## config.mk

```make
export PLATFORM = asap7
export DESIGN_NAME = ped_request_sequencer
export DESIGN_NICKNAME = d
export VERILOG_FILES = /design/src/rtl/ped_request_sequencer_pkg.sv /design/src/rtl/ped_request_sequencer_btn_debounce.sv /design/src/rtl/ped_request_sequencer.sv
export SDC_FILE = /design/constraint.sdc
export NUM_CORES = 1
export LEC_CHECK = 0
export BUFFER_PORTS_ARGS = -buffer_cell BUFx2_ASAP7_75t_R
export CORE_MARGIN = 1
export CORE_UTILIZATION = 60
export CORNER = BC
export CTS_BUF_LIST = BUFx2_ASAP7_75t_R BUFx4_ASAP7_75t_R BUFx8_ASAP7_75t_R
export DETAILED_ROUTE_END_ITERATION = 7
export PLACE_DENSITY = 0.91
export RECOVER_POWER = 50
export SLEW_MARGIN = 20
export SYNTH_ARGS = -nofsm -noshare
export SYNTH_HDL_FRONTEND = slang
export SYNTH_SLANG_ARGS = --single-unit
```

## constraint.sdc

```tcl
# times in ps, capacitances in fF
create_clock -name clock -period 700 [get_ports clock]
set_input_delay 35 -clock clock [delete_from_list [all_inputs] [get_ports clock]]
set_output_delay 35 -clock clock [all_outputs]
set_load 3 [all_outputs]
```

## src/rtl/ped_request_sequencer_pkg.sv

```systemverilog
// Shared phase codes and default timing for the pedestrian request sequencer.
// Phase codes match the external light control FSM state encoding.
package ped_request_sequencer_pkg;

  typedef enum logic [3:0] {
    PH_T1R_T2G = 4'd0,
    PH_T1R_T2W = 4'd1,
    PH_T1R_T2Y = 4'd2,
    PH_T1G_T2R = 4'd3,
    PH_T1W_T2R = 4'd4,
    PH_T1Y_T2R = 4'd5
  } phase_t;

  localparam int DEF_CLK_HZ          = 50_000_000;
  localparam int DEF_DEBOUNCE_CYCLES = 1_000_000;
  localparam int DEF_MIN_GREEN_S     = 5;
  localparam int DEF_MAX_GREEN_S     = 20;
  localparam int DEF_FLASH_S         = 15;
  localparam int DEF_YELLOW_S        = 3;

  function automatic logic phase_valid(input logic [3:0] code);
    return code <= 4'(PH_T1Y_T2R);
  endfunction

endpackage

```

## src/rtl/ped_request_sequencer_btn_debounce.sv

```systemverilog
// Push-button conditioner: 2-flop synchronizer, down-counter debounce,
// one-cycle press pulse on each accepted rising level.
module btn_debounce
  import ped_request_sequencer_pkg::*;
#(
  parameter int DEBOUNCE_CYCLES = DEF_DEBOUNCE_CYCLES
) (
  input  logic clock,
  input  logic resetn,
  input  logic btn,
  output logic press
);

  localparam int CW = (DEBOUNCE_CYCLES > 2) ? $clog2(DEBOUNCE_CYCLES) : 1;
  localparam logic [CW-1:0] RELOAD = CW'(DEBOUNCE_CYCLES - 1);

  logic          sync1;
  logic          sync2;
  logic          level;
  logic [CW-1:0] cnt;

  // The new level is accepted once it has differed for DEBOUNCE_CYCLES samples in a row.
  always_ff @(posedge clock or negedge resetn) begin
    if (!resetn) begin
      sync1 <= 1'b0;
      sync2 <= 1'b0;
      level <= 1'b0;
      cnt   <= '0;
      press <= 1'b0;
    end else begin
      sync1 <= btn;
      sync2 <= sync1;
      press <= 1'b0;
      if (sync2 == level) begin
        cnt <= RELOAD;
      end else if (cnt == '0) begin
        level <= sync2;
        cnt   <= RELOAD;
        press <= sync2;
      end else begin
        cnt <= cnt - CW'(1);
      end
    end
  end

endmodule

```

## src/rtl/ped_request_sequencer.sv

```systemverilog
// Pedestrian request sequencer: times the current light phase in seconds and
// raises a registered change request toward the external light control FSM.
module ped_request_sequencer
  import ped_request_sequencer_pkg::*;
#(
  parameter int CLK_HZ          = DEF_CLK_HZ,
  parameter int DEBOUNCE_CYCLES = DEF_DEBOUNCE_CYCLES,
  parameter int MIN_GREEN_S     = DEF_MIN_GREEN_S,
  parameter int MAX_GREEN_S     = DEF_MAX_GREEN_S,
  parameter int FLASH_S         = DEF_FLASH_S,
  parameter int YELLOW_S        = DEF_YELLOW_S
) (
  input  logic       clock,
  input  logic       resetn,
  input  logic       ped_btn1,
  input  logic       ped_btn2,
  input  logic [3:0] phase,
  output logic       change,
  output logic       req1_pending,
  output logic       req2_pending,
  output logic [7:0] elapsed_s,
  output logic       phase_err
);

  localparam int PW = (CLK_HZ > 1) ? $clog2(CLK_HZ) : 1;
  localparam logic [PW-1:0] PRE_TOP  = PW'(CLK_HZ - 1);
  localparam logic [7:0]    MIN_L    = 8'(MIN_GREEN_S);
  localparam logic [7:0]    MAX_L    = 8'(MAX_GREEN_S);
  localparam logic [7:0]    FLASH_L  = 8'(FLASH_S);
  localparam logic [7:0]    YELLOW_L = 8'(YELLOW_S);

  logic [PW-1:0] prescaler;
  logic [3:0]    phase_q;
  logic          sec_tick;
  logic          phase_ok;
  logic          phase_new;
  logic          press1;
  logic          press2;
  logic          walk1;
  logic          walk2;
  logic          change_cond;

  btn_debounce #(.DEBOUNCE_CYCLES(DEBOUNCE_CYCLES)) u_btn1 (
    .clock  (clock),
    .resetn (resetn),
    .btn    (ped_btn1),
    .press  (press1)
  );

  btn_debounce #(.DEBOUNCE_CYCLES(DEBOUNCE_CYCLES)) u_btn2 (
    .clock  (clock),
    .resetn (resetn),
    .btn    (ped_btn2),
    .press  (press2)
  );

  assign sec_tick  = (prescaler == PRE_TOP);
  assign phase_ok  = phase_valid(phase);
  assign phase_new = (phase != phase_q);
  assign walk1     = (phase_q == PH_T1G_T2R) || (phase_q == PH_T1W_T2R);
  assign walk2     = (phase_q == PH_T1R_T2G) || (phase_q == PH_T1R_T2W);

  always_comb begin
    change_cond = 1'b0;
    case (phase_q)
      PH_T1R_T2G: change_cond = (elapsed_s >= MAX_L) || (req1_pending && (elapsed_s >= MIN_L));
      PH_T1G_T2R: change_cond = (elapsed_s >= MAX_L) || (req2_pending && (elapsed_s >= MIN_L));
      PH_T1R_T2W, PH_T1W_T2R: change_cond = (elapsed_s >= FLASH_L);
      PH_T1R_T2Y, PH_T1Y_T2R: change_cond = (elapsed_s >= YELLOW_L);
      default:    change_cond = 1'b0;
    endcase
  end

  // Any phase movement, requested or not, acts as the acknowledge; invalid codes park the timer.
  always_ff @(posedge clock or negedge resetn) begin
    if (!resetn) begin
      phase_q   <= '0;
      phase_err <= 1'b0;
      prescaler <= '0;
      elapsed_s <= '0;
      change    <= 1'b0;
    end else begin
      phase_q   <= phase;
      phase_err <= !phase_ok;
      if (!phase_ok || phase_new) begin
        prescaler <= '0;
        elapsed_s <= '0;
        change    <= 1'b0;
      end else begin
        prescaler <= sec_tick ? '0 : prescaler + PW'(1);
        if (sec_tick && (elapsed_s != 8'hFF))
          elapsed_s <= elapsed_s + 8'd1;
        if (change_cond)
          change <= 1'b1;
      end
    end
  end

  always_ff @(posedge clock or negedge resetn) begin
    if (!resetn) begin
      req1_pending <= 1'b0;
      req2_pending <= 1'b0;
    end else begin
      if (phase_new && (phase == PH_T1G_T2R))
        req1_pending <= 1'b0;
      else if (press1 && !walk1)
        req1_pending <= 1'b1;

      if (phase_new && (phase == PH_T1R_T2G))
        req2_pending <= 1'b0;
      else if (press2 && !walk2)
        req2_pending <= 1'b1;
    end
  end

endmodule

```

==> impl_table.tex, run 1 <==
\begin{tabular}{lr}
\hline
Metric & Value \\
\hline
\multicolumn{2}{l}{\textbf{Setup path}} \\
Data required time at the worst endpoint & approximately 740 ps \\
Type of the worst setup path & flop to flop \\
R2r endpoint & prescaler[15] \\
Critical Path Source Type & flop \\
Slowest CP cell & OR5x1 \\
Kind of end point of the critical path & flop \\
Data arrival, critical path & 323 ps \\
Max stage delay on crit path & 71 ps \\
Crit Reg-Reg Startpoint & prescaler[0] \\
Worst path cell trace & OR5x2 -> OR5x1 -> OR3x1 -> XOR2x2 -> AND2x2 \\
Depth of the worst register-to-register path & 5 \\
Worst R2R Setup Slack & 416 ps \\
Maximum fanout encountered on the critical timing path & 17 \\
\multicolumn{2}{l}{\textbf{Die}} \\
Die Outline Area & 159 um\^{}2 \\
Die span in y & roughly 13 um \\
Core area & $\sim$110 um\^{}2 \\
Number of top-level pins & 20 \\
Number of cell rows & 38 \\
Starting Density & 0.625 \\
Die outline width & between 10 and 15 um \\
\multicolumn{2}{l}{\textbf{Status}} \\
Outcome & finished clean \\
\multicolumn{2}{l}{\textbf{Clock tree}} \\
CTS buffer count & 9 \\
CTS Sinks & 90 \\
Clock slew seen by the registers of the worst setup and hold paths & about 38 ps \\
Root buffer cell & BUFx2 \\
Buffer count from post-CTS setup fixing & 0 \\
Cts hold-fix bufs & 13 \\
Depth of the CTS H-tree & 3 \\
Clock network latency to the later pin of the worst-skew pair & 51 ps \\
Maximum buffer depth of the clock tree & 2 \\
CTS-repair resized insts & 0 \\
TritonCTS clock tree & built \\
\multicolumn{2}{l}{\textbf{Routing}} \\
Post-detailed-route DRC marker count & 0 \\
Post-DR wirelength/cell & $\sim$1.6 um \\
Count of routing violations after the opening detailed-route iteration & 156 \\
First-pass detailed-route iteration total & 4 \\
Via/cell ratio & 6.85 \\
Number of vias in the routed layout & 4218 \\
Final ANT Viol Nets & 0 \\
Wire length reported by the detailed router & just over 1 mm \\
\multicolumn{2}{l}{\textbf{Hold path}} \\
Min-delay src & ped\_btn1 \\
Worst hold path cell count & 3 \\
Worst-case hold path end point & u\_btn1.sync1 \\
Hold/Removal Path Class & input pin to flop \\
\multicolumn{2}{l}{\textbf{Placed design}} \\
Routability cong. & between 0.5 and 0.6 \\
Placed wire-length estimate & 702 um \\
Placed standard-cell area & 73.5 um\^{}2 \\
Port Buffers & 19 \\
\multicolumn{2}{l}{\textbf{STA}} \\
Slew headroom & 0.403 \\
Number of endpoints failing setup at the final stage & 0 \\
Setup Skew & just under 7 ps \\
Unrepaired setup endpoints after global routing & false \\
Final period util & 0.406 \\
Tightest hold margin & 4.33 ps \\
Highest clock rate & 3.52 GHz \\
Setup TNS & 0 ps \\
Final hold violation count & 0 \\
Pin slew with the least headroom to its limit & roughly 190 ps \\
Final Critical Period & 284 ps \\
Final-report max-slew violation count & 0 \\
\multicolumn{2}{l}{\textbf{Finish}} \\
Number of antenna repair diodes & 0 \\
Post-route design area & 76.2 um\^{}2 \\
Final core utilization & 0.706 \\
Layout net count & roughly 540 \\
Share of final-layout standard cells stronger than drive strength 1 & 0.328 \\
Area growth from synthesis to layout & 13.0\% \\
\multicolumn{2}{l}{\textbf{GRT}} \\
Overall fraction of global-route tracks in use & 0.0792 \\
Number of global-route vias before repair & between 3000 and 4000 \\
Pin count of the biggest net entering global routing & 57 \\
Global-route wire length before repair & approximately 1.7 mm \\
Overall overflow remaining after global route & 0 \\
\multicolumn{2}{l}{\textbf{Synth}} \\
Post-synthesis sequential element count & 90 \\
Area of the mapped netlist & 67.5 um\^{}2 \\
Sequential cell area fraction in the yosys report & 0.506 \\
Number of warnings printed during yosys synthesis & 1 \\
Top post-synthesis cells by area & DFFASRHQNx1, XNOR2x2, AND3x1, OR2x2, XOR2x2 \\
Share of synthesized flip-flops with an asynchronous set or reset & 1.00 \\
Cell taking the most area after synthesis & DFFASRHQNx1 \\
Most used flip-flop cell after synthesis & DFFASRHQNx1 \\
Number of standard cells after synthesis & 420 \\
Number of different library cells in the post-synthesis netlist & 31 \\
Area share of the leading cell type in the synthesized netlist & 0.506 \\
Post-synthesis area per instance & 0.161 um\^{}2 \\
\multicolumn{2}{l}{\textbf{Pwr}} \\
Reported leakage power & 37.6 nW \\
Highest ir drop seen on vdd & between 1 and 1.5 mV \\
Final total power & 0.259 mW \\
Total power density per cell area & 3390 nW/um\^{}2 \\
\multicolumn{2}{l}{\textbf{Job}} \\
Number of max-capacitance violations reported & 0 \\
\hline
\end{tabular}
cell families after synthesis:
kind of cell / synth area share
AOI/OAI and AO/OA: 0.0799
xor gates and xnor gates: 0.109
buffers and inverters: 0.0415
DFF: 0.506
other: 0.000648
and+or+nand+nor: 0.263
cells in the final DEF (no fill, tap or decap), drive strengths merged, types with 13 or more instances in the layout:
cell type / count
AND2: 28
AND3: 42
AND4: 13
BUF: 43
DFFASRHQN: 90
INV: 32
NAND2: 19
OAI21: 15
OR2: 29
OR3: 19
TIEHI: 90
XNOR2: 31
XOR2: 15
how the worst max path moves through the flow:
stage	startpoint	to	slack [ps]
floorplan	prescaler[0]	prescaler[20]	458
global placement	prescaler[0]	prescaler[15]	429
detailed placement	prescaler[0]	prescaler[15]	425
CTS	prescaler[0]	prescaler[15]	419
global route	prescaler[0]	prescaler[15]	412
finish	prescaler[0]	prescaler[15]	416
registers in the layout (all words and copies together), names as in the netlist, 4 cells and up:
name / flops
prescaler: 26
elapsed_s: 8
u_btn2.cnt: 20
phase_q: 4
u_btn1.cnt: 20
layout make-up:
cell class / instances / area, um^2
Clock buffer: 10 / 0.831
Clock inverter: 6 / 0.991
Fill cell: 459 / 31.8
Inverter: 28 / 1.22
Multi-Input combinational cell: 283 / 30.5
Sequential cell: 90 / 34.1
Tap cell: 76 / 2.22
Tie cell: 90 / 3.94
Timing Repair Buffer: 33 / 2.41
critical path, delay by kind of cell, from the launching register on:
| family | cells | cell delay [ps] |
|---|---|---|
| AND/OR/NAND/NOR | 4 | 179 |
| XOR/XNOR | 1 | 30 |
| flip-flops | 1 | 59 |
report_power, final:
group | switching (mW) | leakage, nW | internal (mW) | total (mW)
registers | 0.00342 | 9.84 | 0.128 | 0.132
clock network | 0.0723 | 0.982 | 0.0310 | 0.103
logic | 0.0145 | 26.8 | 0.00936 | 0.0239
total | 0.0902 | 37.6 | 0.168 | 0.259
cell usage after synthesis (all sizes together) (10+ instances only):
master,number
AND2,28
AND4,13
OR2,29
OR4,12
OR3,19
BUF,18
OA21,10
NAND2,19
INV,28
OAI21,15
DFFASRHQN,90
XNOR2,31
XOR2,15
AND3,42
per-layer routing:
metal | vias up | routed length [um] | GRT usage
M1 | 1578 | - | -
M7 | - | 0 | 0
M6 | 0 | 0 | 0
M2 | 2368 | 373 | 0.186
M4 | 22 | 82 | 0.0178
M3 | 250 | 531 | 0.165
M5 | 0 | 19 | 0.0198
per-stage QoR:
| stage | setup WS (ps) | instances |
|---|---|---|
| 6_report | 416 | 616 |
| 5_1_grt | 412 | 616 |
| 4_1_cts | 419 | 616 |
| 3_5_place_dp | 425 | 587 |
| 3_3_place_gp | 429 | 587 |
| 2_1_floorplan | 458 | 509 |
No activity file was read; power rests on OpenSTA's default activity.
==> inputs of run 2 (changes only) <==
==> constraint.sdc (replaced) <==
# times in ps, capacitances in fF
create_clock -name clock -period 290 [get_ports clock]
set_input_delay 14.5 -clock clock [delete_from_list [all_inputs] [get_ports clock]]
set_output_delay 14.5 -clock clock [all_outputs]
set_load 3 [all_outputs]
==> impl_table.tex, run 2 (synthesis gave the netlist of run 1 again) <==
\begin{tabular}{lr}
\hline
Metric & Value \\
\hline
\multicolumn{2}{l}{\textbf{Setup path}} \\
Depth of the worst register-to-register path & 5 (unchanged) \\
Kind of end point of the critical path & flop \\
Max stage delay on crit path & 62 ps (-9 ps) \\
Data required time at the worst endpoint & 328 ps (-410 ps) \\
Critical Path Source Type & flop \\
Type of the worst setup path & flop to flop \\
Data arrival, critical path & 305 ps (-18 ps) \\
Crit Reg-Reg Startpoint & prescaler[0] \\
Maximum fanout encountered on the critical timing path & 13 (-4) \\
Worst R2R Setup Slack & 23 ps (-392 ps) \\
R2r endpoint & prescaler[15] \\
Worst path cell trace & OR5x2 -> OR5x1 -> OR3x1 -> XOR2x2 -> AND2x2 \\
Slowest CP cell & OR5x1 \\
\multicolumn{2}{l}{\textbf{Pwr}} \\
Switching power share of the total & 0.337 (-0.0114) \\
Total power density per cell area & 8050 nW/um\^{}2 (+140\%) \\
Final total power & 0.619 mW (+140\%) \\
Reported leakage power & 38.4 nW (+2.0\%) \\
Highest ir drop seen on vdd & 4.01 mV (+190\%) \\
Net switching power of the design & 0.209 mW (+130\%) \\
Internal Pwr Total & 0.410 mW (+140\%) \\
Sequential share of power & 0.514 (+0.006) \\
Portion of total power attributed to combinational logic & 0.101 (+0.009) \\
Clock power share & 0.385 (-0.014) \\
\multicolumn{2}{l}{\textbf{STA}} \\
Worst Slack Setup Final & 23.2 ps (-392 ps) \\
Pin slew with the least headroom to its limit & 311 ps (+120 ps) \\
Final Critical Period & 267 ps (-17.5 ps) \\
Unrepaired setup endpoints after global routing & false \\
Final period util & 0.920 (+0.514) \\
Slew headroom & 0.0288 (-0.375) \\
Setup TNS & 0 ps (unchanged) \\
Number of endpoints failing setup at the final stage & 0 (unchanged) \\
Highest clock rate & 3.75 GHz (+6.6\%) \\
Setup Skew & 5.77 ps (-1.04 ps) \\
Final-report max-slew violation count & 0 (unchanged) \\
Final hold violation count & 0 (unchanged) \\
\multicolumn{2}{l}{\textbf{Routing}} \\
Number of vias in the routed layout & 4338 (+2.8\%) \\
First-pass detailed-route iteration total & 4 (unchanged) \\
Wire length reported by the detailed router & 1.07 mm (+6.4\%) \\
Count of routing violations after the opening detailed-route iteration & 193 (+24\%) \\
Final ANT Viol Nets & 0 (unchanged) \\
Post-DR wirelength/cell & 1.70 um (+3.9\%) \\
Via/cell ratio & 6.87 (+0.40\%) \\
Post-detailed-route DRC marker count & 0 (unchanged) \\
\multicolumn{2}{l}{\textbf{Finish}} \\
Largest regs & prescaler: 26 flops, u\_btn1.cnt: 20 flops, u\_btn2.cnt: 20 flops \\
Most used cells in the layout excluding fill and tap cells & DFFASRHQNx1, TIEHIx1, BUFx2 \\
Fillers & 486 (+5.9\%) \\
Final Instance Count excl. Fillers & 631 (+2.4\%) \\
Layout net count & 558 (+2.8\%) \\
Post-route design area & 76.9 um\^{}2 (+0.86\%) \\
Share of final-layout standard cells stronger than drive strength 1 & 0.346 (+0.0182) \\
Area growth from synthesis to layout & 14.0\% \\
Number of flip-flops in the largest register & 26 (unchanged) \\
Seq. cell area & 34.1 um\^{}2 (unchanged) \\
Register with the highest flop count & prescaler \\
Total area of multi-input combinational cells & 30.5 um\^{}2 (unchanged) \\
Number of antenna repair diodes & 0 (unchanged) \\
\multicolumn{2}{l}{\textbf{Placed design}} \\
Pre-CTS WS & 27.8 ps (-397 ps) \\
Port Buffers & 19 (unchanged) \\
Placed standard-cell area & 73.7 um\^{}2 (+0.32\%) \\
Count of placed standard cells including taps & 589 (+0.34\%) \\
Routability cong. & 0.506 (-8.6\%) \\
Placed wire-length estimate & 722 um (+2.7\%) \\
\multicolumn{2}{l}{\textbf{Clock tree}} \\
CTS-repair resized insts & 0 (unchanged) \\
Clock network latency to the later pin of the worst-skew pair & 50 ps (about the same) \\
Maximum buffer depth of the clock tree & 2 (unchanged) \\
Cts hold-fix bufs & 25 (+12) \\
CTS Sinks & 90 (unchanged) \\
Depth of the CTS H-tree & 3 (unchanged) \\
CTS buffer count & 9 (unchanged) \\
Root buffer cell & BUFx2 \\
Clock slew seen by the registers of the worst setup and hold paths & 32 ps (-5 ps) \\
Buffer count from post-CTS setup fixing & 0 (unchanged) \\
TritonCTS clock tree & built \\
\multicolumn{2}{l}{\textbf{Die}} \\
Number of cell rows & 38 (unchanged) \\
Die Outline Area & 159 um\^{}2 (unchanged) \\
Number of top-level pins & 20 (unchanged) \\
Core area & 108 um\^{}2 (unchanged) \\
Starting Density & 0.625 (unchanged) \\
Die span in y & 12.6 um (unchanged) \\
Die outline width & 12.6 um (unchanged) \\
\multicolumn{2}{l}{\textbf{Hold path}} \\
Worst hold path cell count & 5 (+2) \\
Min-delay src & ped\_btn1 \\
Worst-case hold path end point & u\_btn1.sync1 \\
Hold/Removal Path Class & input pin to flop \\
\multicolumn{2}{l}{\textbf{GRT}} \\
Number of global-route vias before repair & 4025 (+2.8\%) \\
Overall fraction of global-route tracks in use & 0.0831 (+0.00390) \\
Overall overflow remaining after global route & 0 (unchanged) \\
Pin count of the biggest net entering global routing & 91 (+60\%) \\
Global-route wire length before repair & 1.80 mm (+3.2\%) \\
\multicolumn{2}{l}{\textbf{Job}} \\
Number of max-capacitance violations reported & 0 (unchanged) \\
\multicolumn{2}{l}{\textbf{Status}} \\
Outcome & finished clean \\
\hline
\end{tabular}
## run 2: changes by cell type in the layout (fill, tap and decap cells not counted), sizes merged
cell,change
INV,+1
CKINVDC,-2
BUF,+16
## run 2: power by group through the flow
stage	logic, mW	registers [mW]	clock network [mW]
after floorplan	0.0420	0.323	0
after global placement	0.0532	0.327	0
after detailed placement	0.0539	0.327	0
after CTS	0.0613	0.317	0.242
after global routing	0.0662	0.319	0.253
final	0.0624	0.318	0.238
## run 2: worst max-delay path by stage
| stage | depth (start not counted) | endpoint | start |
|---|---|---|---|
| after floorplan | 7 | prescaler[20] | prescaler[0] |
| after global placement | 5 | prescaler[15] | prescaler[0] |
| after detailed placement | 5 | prescaler[15] | prescaler[0] |
| after CTS | 5 | prescaler[15] | prescaler[0] |
| after global routing | 5 | prescaler[15] | prescaler[0] |
| final | 5 | prescaler[15] | prescaler[0] |
## run 2: layer usage
layer / track usage / vias to the layer above / wire length [um]
M3: 0.184 / 248 / 597
M1: - / 1608 / -
M5: 0.0214 / 0 / 20
M7: 0 / - / 0
M6: 0 / 0 / 0
M2: 0.182 / 2459 / 373
M4: 0.0175 / 23 / 82
## run 2: cell type report
class,instances,area share
Timing Repair Buffer,48,0.0459
Clock inverter,5,0.00588
Clock buffer,11,0.0118
Inverter,28,0.0159
Sequential cell,90,0.444
Tap cell,76,0.0288
Multi-Input combinational cell,283,0.397
Tie cell,90,0.0512
## run 2: per-stage QoR
step           utilization  hold slack, ps
2_1_floorplan            -           -2.40
6_report             0.712            9.34
5_1_grt              0.712            5.94
3_3_place_gp         0.682            15.6
4_1_cts              0.712            1.02
3_5_place_dp         0.682            15.6
## run 2: worst max-delay path, delay by kind of cell (launching register included)
family | cells | cell delay, ps
XOR/XNOR | 1 | 29
flip-flops | 1 | 58
AND/OR/NAND/NOR | 4 | 167
==> inputs of run 3 (changes only) <==
--- a/config.mk
+++ b/config.mk
@@ -11,6 +11,7 @@
 export CORNER = BC
 export CTS_BUF_LIST = BUFx2_ASAP7_75t_R BUFx4_ASAP7_75t_R BUFx8_ASAP7_75t_R
 export DETAILED_ROUTE_END_ITERATION = 7
+export MAX_ROUTING_LAYER = M5
 export PLACE_DENSITY = 0.91
 export RECOVER_POWER = 50
 export SLEW_MARGIN = 20
==> impl_table.tex, run 3 (synthesis gave the netlist of run 1 again) <==
\begin{tabular}{lr}
\hline
Metric & Value \\
\hline
\multicolumn{2}{l}{\textbf{Status}} \\
Outcome & finished clean \\
\multicolumn{2}{l}{\textbf{Setup path}} \\
Depth of the worst register-to-register path & 5 (unchanged) \\
Crit Reg-Reg Startpoint & prescaler[0] \\
Critical Path Source Type & flop \\
Data required time at the worst endpoint & 328 ps (about the same) \\
Data arrival, critical path & 306 ps (about the same) \\
Type of the worst setup path & flop to flop \\
Worst R2R Setup Slack & 22 ps (about the same) \\
Maximum fanout encountered on the critical timing path & 13 (unchanged) \\
R2r endpoint & prescaler[15] \\
Kind of end point of the critical path & flop \\
\multicolumn{2}{l}{\textbf{GRT}} \\
Overall overflow remaining after global route & 0 (unchanged) \\
Global-route wire length before repair & 1.79 mm (-0.39\%) \\
Pin count of the biggest net entering global routing & 91 (unchanged) \\
Number of global-route vias before repair & 3989 (-0.89\%) \\
Overall fraction of global-route tracks in use & 0.107 (+0.0242) \\
\multicolumn{2}{l}{\textbf{Hold path}} \\
Worst-case hold path end point & u\_btn1.sync1 \\
Worst hold path cell count & 5 (unchanged) \\
Min-delay src & ped\_btn1 \\
Hold/Removal Path Class & input pin to flop \\
\multicolumn{2}{l}{\textbf{Pwr}} \\
Reported leakage power & 38.3 nW (-0.13\%) \\
Clock power share & 0.374 (-0.011) \\
Portion of total power attributed to combinational logic & 0.102 (about the same) \\
Sequential share of power & 0.523 (+0.009) \\
Net switching power of the design & 0.208 mW (-0.14\%) \\
Total power density per cell area & 7910 nW/um\^{}2 (-1.7\%) \\
Final total power & 0.608 mW (-1.7\%) \\
Highest ir drop seen on vdd & 5.09 mV (+27\%) \\
Internal Pwr Total & 0.400 mW (-2.6\%) \\
Switching power share of the total & 0.343 (+0.00552) \\
\multicolumn{2}{l}{\textbf{Placed design}} \\
Count of placed standard cells including taps & 589 (unchanged) \\
Port Buffers & 19 (unchanged) \\
Placed wire-length estimate & 709 um (-1.8\%) \\
Routability cong. & 0.553 (+9.2\%) \\
Pre-CTS WS & 27.7 ps (-0.106 ps) \\
\multicolumn{2}{l}{\textbf{Finish}} \\
Fillers & 488 (+0.41\%) \\
Final Instance Count excl. Fillers & 632 (+0.16\%) \\
Register with the highest flop count & prescaler \\
Share of final-layout standard cells stronger than drive strength 1 & 0.347 (+0.00118) \\
Largest regs & prescaler: 26 flops, u\_btn1.cnt: 20 flops, u\_btn2.cnt: 20 flops \\
Most used cells in the layout excluding fill and tap cells & DFFASRHQNx1, TIEHIx1, BUFx2 \\
Area growth from synthesis to layout & 13.9\% (about the same) \\
Number of antenna repair diodes & 0 (unchanged) \\
Layout net count & 559 (+0.18\%) \\
Number of flip-flops in the largest register & 26 (unchanged) \\
\multicolumn{2}{l}{\textbf{Routing}} \\
Wire length reported by the detailed router & 1.04 mm (-3.2\%) \\
WL M3 & 561 um (-6.0\%) \\
Via/cell ratio & 6.79 (-1.3\%) \\
Wire length on M2 & 369 um (-1.1\%) \\
First-pass detailed-route iteration total & 3 (-1) \\
Post-detailed-route DRC marker count & 0 (unchanged) \\
Top routing layer used & M5 \\
Number of vias in the routed layout & 4290 (-1.1\%) \\
Post-DR wirelength/cell & 1.64 um (-3.3\%) \\
Routed length on M4 & 86 um (+4.9\%) \\
Count of routing violations after the opening detailed-route iteration & 192 (-0.52\%) \\
Final ANT Viol Nets & 0 (unchanged) \\
\multicolumn{2}{l}{\textbf{STA}} \\
Final hold violation count & 0 (unchanged) \\
Unrepaired setup endpoints after global routing & false \\
Setup TNS & 0 ps (unchanged) \\
Number of endpoints failing setup at the final stage & 0 (unchanged) \\
Final Critical Period & 268 ps (+1.20 ps) \\
Worst Slack Setup Final & 22.0 ps (-1.20 ps) \\
Pin slew with the least headroom to its limit & 318 ps (+7.48 ps) \\
Slew headroom & 0.00539 (-0.0234) \\
Highest clock rate & 3.73 GHz (-0.45\%) \\
Setup Skew & 5.80 ps (+0.0301 ps) \\
Final period util & 0.924 (+0.00412) \\
Final-report max-slew violation count & 0 (unchanged) \\
\multicolumn{2}{l}{\textbf{Die}} \\
Die Outline Area & 159 um\^{}2 (unchanged) \\
Starting Density & 0.625 (unchanged) \\
Core area & 108 um\^{}2 (unchanged) \\
Die span in y & 12.6 um (unchanged) \\
Number of top-level pins & 20 (unchanged) \\
Number of cell rows & 38 (unchanged) \\
Die outline width & 12.6 um (unchanged) \\
\multicolumn{2}{l}{\textbf{Clock tree}} \\
Depth of the CTS H-tree & 3 (unchanged) \\
TritonCTS clock tree & built \\
Clock slew seen by the registers of the worst setup and hold paths & 34 ps (+2 ps) \\
Root buffer cell & BUFx2 \\
Maximum buffer depth of the clock tree & 2 (unchanged) \\
Clock network latency to the later pin of the worst-skew pair & 50 ps (about the same) \\
CTS buffer count & 9 (unchanged) \\
CTS Sinks & 90 (unchanged) \\
\multicolumn{2}{l}{\textbf{Job}} \\
Number of max-capacitance violations reported & 0 (unchanged) \\
\hline
\end{tabular}
run 3: cell count changes in the layout (fill, tap and decap cells not counted):
cell   delta
BUFx2     +2
BUFx8     -1
INVx4     +1
INVx3     -1
run 3: metrics by stage:
stage | instance area, um^2 | hold slack [ps] | utilization
6_report | 76.9 | 8.45 | 0.712
5_1_grt | 76.9 | 6.68 | 0.712
4_1_cts | 76.8 | 1.22 | 0.711
3_5_place_dp | 73.7 | 15.6 | 0.682
3_3_place_gp | 73.7 | 15.6 | 0.682
2_1_floorplan | 71.4 | -2.40 | -
run 3: power by group through the flow:
stage	Clock [mW]	Sequential, mW	Combinational [mW]
detailed placement	0	0.327	0.0539
global placement	0	0.327	0.0532
floorplan	0	0.323	0.0420
CTS	0.231	0.317	0.0611
finish	0.228	0.318	0.0622
global route	0.243	0.319	0.0661
run 3: final cells by class:
cell class                 instances  area [um^2]  share of cell area
tie                               90         3.94              0.0512
tap                               76         2.22              0.0288
clock inverter                     5        0.467             0.00607
inverter                          28         1.22              0.0159
timing repair buffer              49         3.60              0.0468
sequential                        90         34.1               0.444
multi-input combinational        283         30.5               0.397
clock buffer                      11        0.802              0.0104
run 3: repair_timing:
item / CTS / global route
hold buffers: 25 / 2
endpoints found under the hold margin: 99 / 5
resized for setup: 0 / 0
setup buffers: 0 / 0
setup endpoints to repair: 0 / 0
run 3: metal layers:
layer  up-vias  global-route usage
M5           0              0.0224
M4          22              0.0155
M7           -                   -
M3         242               0.175
M1        1610                   -
M6           0                   -
M2        2416               0.189
run 3: worst max-delay path by stage:
| stage | start | to | slack, ps | cells past startpoint |
|---|---|---|---|---|
| after floorplan | prescaler[0] | prescaler[20] | 48 | 7 |
| after global placement | prescaler[0] | prescaler[15] | 32 | 5 |
| after detailed placement | prescaler[0] | prescaler[15] | 28 | 5 |
| after CTS | prescaler[0] | prescaler[15] | 24 | 5 |
| after global routing | prescaler[0] | prescaler[15] | 17 | 5 |
| final | prescaler[0] | prescaler[15] | 22 | 5 |
run 3: critical path, cell delays in order, from the launching register on:
cell	delay [ps]
DFFASRHQNx1	58
OR5x2	50
OR5x1	62
OR3x1	41
XOR2x2	29
AND2x2	14
